--- config.mk ---
export PLATFORM = asap7
export DESIGN_NAME = data_parser_pairing
export DESIGN_NICKNAME = d
export VERILOG_FILES = /design/src/rtl/data_parser_pairing.sv
export SDC_FILE = /design/constraint.sdc
export NUM_CORES = 1
export LEC_CHECK = 0
export ABC_AREA = 1
export BUFFER_PORTS_ARGS = -buffer_cell BUFx3_ASAP7_75t_R
export CAP_MARGIN = 30
export CORE_AREA = 1 1 19.7 18
export CORNER = WC
export DETAILED_ROUTE_END_ITERATION = 16
export DIE_AREA = 0 0 20.7 19
export GPL_ROUTABILITY_DRIVEN = 0
export PLACE_DENSITY_LB_ADDON = 0.05
export SLEW_MARGIN = 20
export SYNTH_ARGS = -nofsm -noshare
export SYNTH_HDL_FRONTEND = slang
export SYNTH_SLANG_ARGS = --single-unit
--- constraint.sdc ---
# times in ps, capacitances in fF
create_clock -name clk_72MHz -period 730 [get_ports clk_72MHz]
set_clock_uncertainty 20 [all_clocks]
set_input_delay 146 -clock clk_72MHz [delete_from_list [all_inputs] [get_ports clk_72MHz]]
set_output_delay 146 -clock clk_72MHz [all_outputs]
set_load 1 [all_outputs]
--- src/rtl/data_parser_pairing.sv ---
// -----------------------------------------------------------------------------
// data_parser_pairing
//
// Purpose
//   Pairs two consecutive sweep frames that carry the same pulse identifier.
//   The first frame of a pair is stored. The second frame is accepted only if
//   every sensor timestamp advanced by a legal amount, with wrap-around allowed:
//     delta[k] = (ts_new[k] - ts_old[k]) mod 2**TS_W
//     MIN_DIFF < delta[k] < MAX_DIFF
//   An accepted pair is presented downstream as old/new timestamp iterations
//   on a valid/ready handshake. The upstream frame is acknowledged only after
//   that handshake completes, so downstream backpressure reaches upstream.
//   A stored frame expires after STALE_CYCLES clocks. If a CHECK evaluation
//   happens in the same cycle as the expiry, the CHECK evaluation wins.
//
// Ports
//   clk_72MHz               in   system clock
//   reset                   in   synchronous, active-high reset
//   triad_data              in   {ts[N-1],...,ts[0],id}; id in the LSBs
//   triad_data_avl          in   frame valid; held high until acknowledged
//   reset_pulse_identifier  out  acknowledge to upstream (frame consumed)
//   sensor_iterations       out  {old0,new0,old1,new1,...}; sensor 0 at the MSBs
//   sensor_data_avl         out  output valid
//   sensor_data_rdy         in   downstream ready
//
// Optional feature (macro PARSER_STATS_EN)
//   When PARSER_STATS_EN is defined, the block adds three outputs. Each one is
//   a 16-bit saturating counter, cleared by reset:
//     stat_pairs    PARSE entries
//     stat_rejects  illegal id-matches
//     stat_stale    stale expiries
//   When the macro is undefined, these ports and counters are absent.
// -----------------------------------------------------------------------------
module data_parser_pairing #(
  parameter int NUM_SENSORS  = 3,
  parameter int ID_W         = 17,
  parameter int TS_W         = 17,
  parameter int MIN_DIFF     = 7500,
  parameter int MAX_DIFF     = 65535,
  parameter int STALE_CYCLES = 720000
) (
  input  logic                            clk_72MHz,
  input  logic                            reset,
  input  logic [ID_W+NUM_SENSORS*TS_W-1:0] triad_data,
  input  logic                            triad_data_avl,
  output logic                            reset_pulse_identifier,
  output logic [2*NUM_SENSORS*TS_W-1:0]   sensor_iterations,
  output logic                            sensor_data_avl,
  input  logic                            sensor_data_rdy
`ifdef PARSER_STATS_EN
  ,
  output logic [15:0]                     stat_pairs,
  output logic [15:0]                     stat_rejects,
  output logic [15:0]                     stat_stale
`endif
);

  localparam int DATA_W = ID_W + NUM_SENSORS * TS_W;
  localparam int OUT_W  = 2 * NUM_SENSORS * TS_W;
  localparam int CNT_W  = $clog2(STALE_CYCLES + 1);

  localparam logic [TS_W-1:0]  MIN_D     = TS_W'(MIN_DIFF);
  localparam logic [TS_W-1:0]  MAX_D     = TS_W'(MAX_DIFF);
  localparam logic [CNT_W-1:0] STALE_MAX = CNT_W'(STALE_CYCLES);

  typedef enum logic [2:0] {
    S_WAIT,
    S_CHECK,
    S_STORE,
    S_PARSE,
    S_OUT,
    S_ACK
  } state_t;

  state_t            state_q;
  state_t            state_d;
  logic [DATA_W-1:0] stored_q;
  logic              stored_vld_q;
  logic [CNT_W-1:0]  stale_cnt_q;
  logic [OUT_W-1:0]  iter_q;
  logic              avl_q;
  logic              ack_q;

  logic [TS_W-1:0]   delta [NUM_SENSORS];
  logic              legal;
  logic              id_match;
  logic              stale_fire;
  logic [OUT_W-1:0]  pair_data;

  assign sensor_iterations      = iter_q;
  assign sensor_data_avl        = avl_q;
  assign reset_pulse_identifier = ack_q;

  // The identifier comparison is qualified by the valid flag rather than by the
  // stored contents. As a result, an all-zero frame is ordinary data.
  assign id_match = stored_vld_q && (triad_data[ID_W-1:0] == stored_q[ID_W-1:0]);

  // Expiry is suppressed while CHECK is evaluating the stored frame.
  // The expiry then happens one cycle later, unless CHECK consumed or replaced the frame.
  assign stale_fire = stored_vld_q && (stale_cnt_q == STALE_MAX) && (state_q != S_CHECK);

  // Wrap-aware deltas come from the natural TS_W-bit modular subtraction.
  // NOTE: every variable driven here gets a value before any conditional update.
  // Without that, a path that leaves it unassigned would infer a latch.
  always_comb begin
    legal = 1'b1;
    for (int k = 0; k < NUM_SENSORS; k++) begin
      delta[k] = triad_data[ID_W+k*TS_W +: TS_W] - stored_q[ID_W+k*TS_W +: TS_W];
      if (!((delta[k] > MIN_D) && (delta[k] < MAX_D))) begin
        legal = 1'b0;
      end
    end
  end

  // Output packing puts sensor 0 at the MSBs: {old0,new0,old1,new1,...}.
  always_comb begin
    pair_data = '0;
    for (int k = 0; k < NUM_SENSORS; k++) begin
      pair_data[OUT_W-1-(2*k)*TS_W   -: TS_W] = stored_q[ID_W+k*TS_W +: TS_W];
      pair_data[OUT_W-1-(2*k+1)*TS_W -: TS_W] = triad_data[ID_W+k*TS_W +: TS_W];
    end
  end

  always_comb begin
    state_d = state_q;
    unique case (state_q)
      S_WAIT:  if (triad_data_avl) state_d = S_CHECK;
      S_CHECK: begin
        if (!id_match)  state_d = S_STORE;
        else if (legal) state_d = S_PARSE;
        else            state_d = S_ACK;
      end
      S_STORE: state_d = S_ACK;
      S_PARSE: state_d = S_OUT;
      // The output register is raised on the first OUT cycle.
      // A transfer is possible only once that register shows valid.
      S_OUT:   if (avl_q && sensor_data_rdy) state_d = S_ACK;
      S_ACK:   if (!triad_data_avl) state_d = S_WAIT;
      default: state_d = S_WAIT;
    endcase
  end

  // NOTE: sequential state uses non-blocking assignments only, so every
  // register samples the pre-edge value of every other register.
  always_ff @(posedge clk_72MHz) begin
    if (reset) begin
      state_q      <= S_WAIT;
      stored_vld_q <= 1'b0;
      stale_cnt_q  <= '0;
      iter_q       <= '0;
      avl_q        <= 1'b0;
      ack_q        <= 1'b0;
    end else begin
      state_q <= state_d;
      // The acknowledge is a registered output. It is high for every cycle spent in ACK.
      ack_q   <= (state_d == S_ACK);

      if (stored_vld_q) begin
        if (stale_fire) begin
          stored_vld_q <= 1'b0;
          stale_cnt_q  <= '0;
        end else if (stale_cnt_q != STALE_MAX) begin
          stale_cnt_q <= stale_cnt_q + CNT_W'(1);
        end
      end

      // State actions are placed after the expiry logic.
      // A STORE or PARSE in the same cycle therefore takes precedence.
      unique case (state_q)
        S_STORE: begin
          stored_vld_q <= 1'b1;
          stale_cnt_q  <= '0;
        end
        S_PARSE: begin
          iter_q       <= pair_data;
          stored_vld_q <= 1'b0;
          stale_cnt_q  <= '0;
        end
        S_OUT: begin
          if (!avl_q)               avl_q <= 1'b1;
          else if (sensor_data_rdy) avl_q <= 1'b0;
        end
        default: ;
      endcase
    end
  end

  // NOTE: the stored frame is not reset.
  // stored_vld_q alone decides whether its contents mean anything.
  // Skipping the reset keeps the wide data register free of reset logic.
  always_ff @(posedge clk_72MHz) begin
    if (state_q == S_STORE) begin
      stored_q <= triad_data;
    end
  end

`ifdef PARSER_STATS_EN
  always_ff @(posedge clk_72MHz) begin
    if (reset) begin
      stat_pairs   <= '0;
      stat_rejects <= '0;
      stat_stale   <= '0;
    end else begin
      if ((state_q == S_PARSE) && (stat_pairs != 16'hFFFF)) begin
        stat_pairs <= stat_pairs + 16'd1;
      end
      if ((state_q == S_CHECK) && id_match && !legal && (stat_rejects != 16'hFFFF)) begin
        stat_rejects <= stat_rejects + 16'd1;
      end
      if (stale_fire && (stat_stale != 16'hFFFF)) begin
        stat_stale <= stat_stale + 16'd1;
      end
    end
  end
`endif

endmodule

==> flow_summary.rst, run 1 <==
.. list-table::
   :header-rows: 1

   * - Metric
     - Value
   * - Worst voltage drop across the vdd grid
     - around 2600 uV
   * - Async SR Flop Fraction
     - 0%
   * - Min-Delay Endpoint
     - stored_vld_q
   * - # hold bufs at CTS
     - 0
   * - Number of pins exceeding their max-slew limit in the final report
     - 0
   * - Floorplan row count
     - 62
   * - DRC errors left
     - 0
   * - Share of post-route cells with drive strength above 1
     - 33.03%
   * - Count of final hold-check violations
     - 0
   * - Number of diodes added for antenna fixing
     - 0
   * - Clk Latency, worst-skew pair
     - 131 ps
   * - Clock-pin transition on the worst setup and hold timing paths
     - 28 ps
   * - Non-filler instance count after layout
     - 1768
   * - Number of placed I/O pins
     - 176
   * - Placed Cells incl. Taps
     - 1730
   * - DRT Wirelength
     - 3436 um
   * - Area of the mapped netlist
     - 185.4 um^2
   * - Avg WL per Cell
     - around 1.9 um
   * - Number of warnings reported in the yosys synthesis log
     - 1
   * - Endpoint of the most critical register-to-register path
     - state_q[2]
   * - Cell count after synthesis
     - roughly 1600
   * - Area taken by multi-input logic gates
     - 104.5 um^2
   * - Setup-failing EPs final
     - 0
   * - Detail Route M3 WL
     - 1576 um
   * - Sequential cell area fraction in the yosys report
     - 30.83%
   * - Tightest Hold Check Type
     - in -> reg
   * - Part of the cycle the worst path needs
     - 84.81%
   * - Die Wd
     - a little over 20 um
   * - Synth-to-layout area growth
     - 8.273%
   * - Transition time at the pin with the least slew margin
     - 229.0 ps
   * - Post-layout net count
     - between 1500 and 2000
   * - PnR Total Power
     - between 1 and 1.5 mW
   * - Cell at the root of the clock tree
     - BUFx4
   * - CTS Buffer Depth
     - 2
   * - Timing-limited maximum frequency
     - roughly 1600 MHz
   * - Worst reg2reg startpoint
     - stored_q[34]
   * - Count of cells along the worst register-to-register path
     - 15
   * - Post-CTS Setup Repair Bufs
     - 0
   * - Run status
     - finished, final reports clean
   * - Overall die area
     - 393.3 um^2
   * - Die height
     - 19 um
   * - Leak
     - between 2000 and 3000 nW
   * - Number of clock buffers inserted by TritonCTS
     - 17
   * - Vias in the first global route
     - 11311
   * - GRT overflow
     - 0
   * - Worst Path Max Fanout
     - 5
   * - Cell Pwr Density
     - between 6000 and 7000 nW/um^2
   * - Pin count of the biggest net entering global routing
     - 102
   * - Vias after detailed routing
     - 12230
   * - Most frequent standard cell in the layout excluding fill and tap cells
     - INVx1
   * - Starting DRC count in detailed routing
     - 257
   * - Number of distinct library cell variants in the gate-level netlist after synthesis
     - 31
   * - Worst slack at placement
     - between 60 and 70 ps
   * - Total length of routed M4 wires
     - around 300 um
   * - Start-to-end type of the worst setup path
     - reg -> reg
   * - Total Neg Setup Slack
     - 0 ps
   * - Max-capacitance violation count
     - 0
   * - Syn Area/Cell
     - approximately 0.12 um^2
   * - Startpoint of the most critical hold path
     - reset
   * - Commonest cells after routing, fill and taps aside
     - INVx1, DFFHQNx1, NAND2x1, BUFx3, NOR2x1
   * - Detailed Place HPWL
     - 2608 um
   * - Detailed Routing Iterations Pass 1
     - 4
   * - Routed length on M2
     - 1437 um
   * - TritonCTS sink count
     - 196
   * - Global-route usage over all layers
     - around a tenth
   * - Synth Flop Type
     - DFFHQNx1
   * - Initial Util
     - 59.45%
   * - Wire length of the first global-routing pass
     - approximately 5500 um
   * - Post-Synthesis Net Count
     - 1659
   * - IO Port Bufs
     - 175
   * - Fillers
     - 1700
   * - Required @ worst endpoint
     - 814 ps
   * - Synthesis-stage register bit count
     - 196
   * - TritonCTS clock tree
     - done
   * - Worst reg2reg setup slack
     - 111 ps
   * - Endpoint arrival time on the critical path
     - 703 ps
   * - Min-Delay Path Depth
     - 2
   * - Sequential cell area
     - 57.17 um^2
   * - Element type at the critical path end
     - flop
   * - Post-cts repair resize count
     - 0
   * - CTS HTree Levels
     - 4
   * - Min Clock Period, post-route
     - 619.1 ps
   * - Nature of the critical path startpoint
     - flop
   * - Remaining antenna violation count after routing
     - 0
   * - Setup repair after global routing missed its margin
     - false
   * - Remaining max-slew budget at the tightest pin
     - 28.43%
   * - Final setup slack of the worst path
     - 110.9 ps
   * - Drt via density
     - roughly 6.9
   * - Placeable Area
     - approximately 310 um^2
## worst max path at each step
stage | from | to | slack, ps | depth (start not counted)
after floorplan | triad_data[22] | reset_pulse_identifier | 111 | 17
after global placement | triad_data[52] | reset_pulse_identifier | 72 | 15
after detailed placement | triad_data[52] | state_q[2] | 66 | 15
after CTS | stored_q[34] | state_q[2] | 108 | 15
after global routing | stored_q[34] | state_q[2] | 83 | 15
final | stored_q[34] | state_q[2] | 111 | 15
## cell families after synthesis
family	share of synthesized area, %
DFF	30.83
and+or+nand+nor	24.55
xor gates and xnor gates	10.69
buffers and inverters	12.82
adders and majority gates	1.062
AOI/OAI and AO/OA	20.05
## registers in the layout, summed over array words and instances, names as in the netlist
name / count
sensor_data_avl: 1
stored_vld_q: 1
reset_pulse_identifier: 1
state_q: 3
sensor_iterations: 102
stale_cnt_q: 20
stored_q: 68
## per-layer routing
metal / share of wire [%] / up-vias / GRT usage [%]
M7: 0.087 / - / 0
M6: 0 / 2 / 0
M5: 3.6 / 2 / 2.742
M4: 8.5 / 138 / 3.425
M3: 46 / 514 / 20.29
M2: 42 / 6543 / 25.57
M1: - / 5031 / -
## report_power, final
part | internal, mW | switching (mW)
Sequential | 0.327 | 0.0557
Combinational | 0.297 | 0.326
Clock | 0.114 | 0.0968
## cells in the mapped netlist (2+ instances only)
library cell	number	area share, %
NOR2x1	141	6.7
AND4x1	10	0.55
AND2x2	50	2.4
DFFHQNx1	196	31
AOI21x1	77	4.8
BUFx6f	5	0.39
OR4x1	5	0.28
OA211x2	104	6.5
AO21x1	82	3.9
XOR2x2	96	8.3
BUFx2	157	6.2
OAI21x1	63	4.0
NAND2x2	5	0.39
AOI211x1	3	0.28
NAND2x1	178	8.4
NOR3x1	4	0.35
XNOR2x1	6	0.57
AND5x1	2	0.13
OA21x2	10	0.55
INVx1	241	5.7
OR2x2	2	0.094
XNOR2x2	21	1.8
AND3x1	42	2.0
NOR2x2	4	0.31
NAND3x1	11	0.95
INVx2	9	0.28
BUFx4f	3	0.19
OR3x1	43	2.0
MAJx2	15	1.1
## stage by stage
step / hold WS, ps / instance area (um^2) / utilization (%)
floorplan: 57.16 / 185.4 / -
global placement: 59.35 / 192.4 / 61.70
detailed placement: 61.98 / 192.7 / 61.80
CTS: 18.61 / 199.2 / 63.87
global route: 14.19 / 200.7 / 64.37
finish: 24.28 / 200.7 / 64.37
## layout make-up
class	count	share of cell area (%)
inverters	250	5.535
clock inverters	8	0.8207
well taps	124	1.801
repair buffers	191	8.912
flip-flops and latches	196	28.48
multi-input cells	975	52.05
clock buffers	24	2.404
## critical path, stage by stage, from the launching register on
cell and delay [ps]:
DFFHQNx1 106, NOR2x1 56, OAI21x1 49, NAND2x1 24, AOI21x1 46, AOI21x1 43
XNOR2x1 49, NAND2x1 33, INVx1 19, AOI21x1 20, OAI21x1 21, NAND2x2 26
INVx2 13, NAND2x1 21, OAI21x1 22, AOI21x1 22
No activity file was read; power rests on OpenSTA's default activity.
==> run 2: changes to the inputs <==
clock period = 580 ps   (was 730 ps; I/O delays follow)
==> flow_summary.rst, run 2 (synthesized netlist as in run 1, its figures left out) <==
.. list-table::
   :header-rows: 1

   * - Metric
     - Value
   * - Min Clock Period, post-route
     - 590.6 ps (was 619.1 ps)
   * - Commonest cells after routing, fill and taps aside
     - INVx1, BUFx3, DFFHQNx1 (was INVx1, DFFHQNx1, NAND2x1, BUFx3, NOR2x1)
   * - CTS Buffer Depth
     - 2 (unchanged)
   * - Synth-to-layout area growth
     - 16.40% (was 8.273%)
   * - Cell at the root of the clock tree
     - BUFx4 (unchanged)
   * - Overall die area
     - 393.3 um^2 (unchanged)
   * - Floorplan row count
     - 62 (unchanged)
   * - Worst Path Max Fanout
     - 5 (unchanged)
   * - Number of clock buffers inserted by TritonCTS
     - 17 (unchanged)
   * - Endpoint of the most critical register-to-register path
     - state_q[2] (unchanged)
   * - Cell class contributing the biggest share of worst-path delay
     - simple AND/OR/NAND/NOR gates (was compound AO/OA/AOI/OAI gates)
   * - GRT overflow
     - 0 (unchanged)
   * - Starting DRC count in detailed routing
     - 152 (was 257)
   * - Detailed Routing Iterations Pass 1
     - 4 (unchanged)
   * - Avg WL per Cell
     - 1.775 um (was 1.943 um)
   * - Vias after detailed routing
     - 12957 (was 12230)
   * - Area taken by multi-input logic gates
     - 104.5 um^2 (unchanged)
   * - Count of cells along the worst register-to-register path
     - 15 (unchanged)
   * - Worst reg2reg startpoint
     - stored_q[20] (was stored_q[34])
   * - Die height
     - 19 um (unchanged)
   * - CTS HTree Levels
     - 4 (unchanged)
   * - Most used cell, CP
     - NAND2x1 (was AOI21x1)
   * - Share of post-route cells with drive strength above 1
     - 40.80% (was 33.03%)
   * - Worst voltage drop across the vdd grid
     - 3392 uV (was 2629 uV)
   * - Critical path origin
     - stored_q[20] (was stored_q[34])
   * - Die Wd
     - 20.70 um (unchanged)
   * - Endpoint arrival time on the critical path
     - 676 ps (was 703 ps)
   * - DRC errors left
     - 0 (unchanged)
   * - Nature of the critical path startpoint
     - flop (unchanged)
   * - Post-detailed-placement cell area
     - 206.6 um^2 (was 192.7 um^2)
   * - Critical path cell sequence
     - XOR2x2 -> NAND2x1 -> NOR2x1 -> OAI21x1 -> XNOR2x2 -> NOR2x1 -> AND3x1 -> NAND2x1 -> NOR2x1 -> NAND2x1 -> NAND2x1 -> NOR2x2 -> INVx2 -> OAI21x1 -> AOI21x1 (was NOR2x1 -> OAI21x1 -> NAND2x1 -> AOI21x1 -> AOI21x1 -> XNOR2x1 -> NAND2x1 -> INVx1 -> AOI21x1 -> OAI21x1 -> NAND2x2 -> INVx2 -> NAND2x1 -> OAI21x1 -> AOI21x1)
   * - Clk Latency, worst-skew pair
     - 132 ps (was 131 ps)
   * - Setup repair after global routing missed its margin
     - true (was false)
   * - DRT Wirelength
     - 3510 um (was 3436 um)
   * - Placeable Area
     - 311.9 um^2 (unchanged)
   * - Initial Util
     - 59.45% (unchanged)
   * - Cell area after layout
     - 215.8 um^2 (was 200.7 um^2)
   * - Detailed Place HPWL
     - 2694 um (was 2608 um)
   * - Max-capacitance violation count
     - 0 (unchanged)
   * - Flip-flop count of the largest register after layout
     - 102 (unchanged)
   * - Pin count of the biggest net entering global routing
     - 66 (was 102)
   * - Number of diodes added for antenna fixing
     - 0 (unchanged)
   * - Run status
     - finished, violations left (was finished, final reports clean)
   * - Tightest Hold Check Type
     - in -> reg (unchanged)
   * - Leak
     - 2716 nW (was 2535 nW)
   * - Number of pins exceeding their max-slew limit in the final report
     - 0 (unchanged)
   * - Most frequent standard cell in the layout excluding fill and tap cells
     - INVx1 (unchanged)
   * - PnR Total Power
     - 1.642 mW (was 1.218 mW)
   * - Transition time at the pin with the least slew margin
     - 224.9 ps (was 229.0 ps)
   * - Final setup slack of the worst path
     - -10.63 ps (was 110.9 ps)
   * - Part of the cycle the worst path needs
     - 101.8% (was 84.81%)
   * - Global-route usage over all layers
     - 10.98% (was 10.64%)
   * - Timing-limited maximum frequency
     - 1693 MHz (was 1615 MHz)
   * - Vias in the first global route
     - 12358 (was 11311)
   * - Capture point of the worst path
     - state_q[2] (unchanged)
   * - Remaining max-slew budget at the tightest pin
     - 29.72% (was 28.43%)
   * - Count of final hold-check violations
     - 0 (unchanged)
   * - TritonCTS clock tree
     - done (unchanged)
   * - Post-layout net count
     - 1912 (was 1703)
   * - Clock-pin transition on the worst setup and hold timing paths
     - 30 ps (was 28 ps)
   * - Remaining antenna violation count after routing
     - 0 (unchanged)
   * - Number of placed I/O pins
     - 176 (unchanged)
   * - Sequential cell area
     - 57.17 um^2 (unchanged)
   * - Setup-failing EPs final
     - 2 (was 0)
   * - Worst reg2reg setup slack
     - -11 ps (was 111 ps)
   * - Drt via density
     - 6.554 (was 6.917)
   * - Slowest-stage cell, CP
     - DFFHQNx1 (unchanged)
   * - Element type at the critical path end
     - flop (unchanged)
   * - Stages on worst setup path
     - 15 (unchanged)
   * - WHS
     - 15.91 ps (was 24.28 ps)
   * - Failing checks
     - setup timing
   * - Critical Path Max Stage Delay
     - 108 ps (was 106 ps)
   * - Fillers
     - 1735 (was 1700)
   * - Wire length of the first global-routing pass
     - 5749 um (was 5490 um)
   * - IO Port Bufs
     - 175 (unchanged)
   * - TritonCTS sink count
     - 196 (unchanged)
   * - Min-Delay Path Depth
     - 3 (was 2)
   * - Final core area utilization
     - 69.20% (was 64.37%)
   * - Buffers and inverters on the worst path
     - 1 (was 2)
   * - Cell Pwr Density
     - 7609 nW/um^2 (was 6066 nW/um^2)
   * - Start-to-end type of the worst setup path
     - reg -> reg (unchanged)
   * - Required @ worst endpoint
     - 666 ps (was 814 ps)
==> run 2: cell types whose count changed in the layout (fill, tap and decap cells not counted), sizes merged <==
cell and delta:
INV +3, BUF +205, CKINVDC +1
==> run 2: worst min path at each step <==
stage | from | end | slack, ps
finish | reset | stored_vld_q | 16
global route | reset | stored_vld_q | 6
CTS | triad_data[66] | stored_q[66] | 10
detailed placement | stale_cnt_q[14] | stale_cnt_q[14] | 60
global placement | stale_cnt_q[14] | stale_cnt_q[14] | 59
floorplan | stale_cnt_q[14] | stale_cnt_q[14] | 57
==> run 2: timing repair <==
action                                 CTS  global route
pin swaps                               16            11
endpoints found under the hold margin   28             0
gates cloned                             0             0
hold buffers                            25             0
setup endpoints to repair                3             4
setup buffers                            4             1
gates resized for setup                  1             2
==> run 2: metal layers <==
layer | routed length, um | part of all wire, % | GRT usage (%)
M7 | 0 | 0 | 0
M4 | 291 | 8.3 | 3.563
M6 | 0 | 0 | 0
M5 | 107 | 3.0 | 2.752
M3 | 1692 | 48 | 22.15
M2 | 1418 | 40 | 25.00
==> run 2: metrics by stage <==
stage,std cells,worst slack [ps],TNS [ps]
global route,1977,-30.35,-79.76
detailed placement,1913,-49.68,-134.6
CTS,1974,-8.520,-16.98
global placement,1913,-41.00,-111.9
floorplan,1587,3.570,0
finish,1977,-10.63,-20.77
==> run 2: worst register-to-register path: stages, from the launching register on <==
cell and delay (ps):
DFFHQNx1 108, XOR2x2 61, NAND2x1 23, NOR2x1 25
OAI21x1 45, XNOR2x2 71, NOR2x1 17, AND3x1 39
NAND2x1 17, NOR2x1 19, NAND2x1 17, NAND2x1 24
NOR2x2 26, INVx2 14, OAI21x1 21, AOI21x1 21
==> run 2: power breakdown <==
part / internal, mW / leakage (nW) / switching (mW)
registers: 0.411 / 526 / 0.0524
clock network: 0.139 / 115 / 0.128
logic: 0.458 / 2070 / 0.452
==> run 2: layout make-up <==
class	count	area share, %
Clock buffer	20	2.061
Clock inverter	12	1.054
Inverter	250	5.182
Multi-Input combinational cell	975	48.41
Sequential cell	196	26.49
Tap cell	124	1.675
Timing Repair Buffer	400	15.13
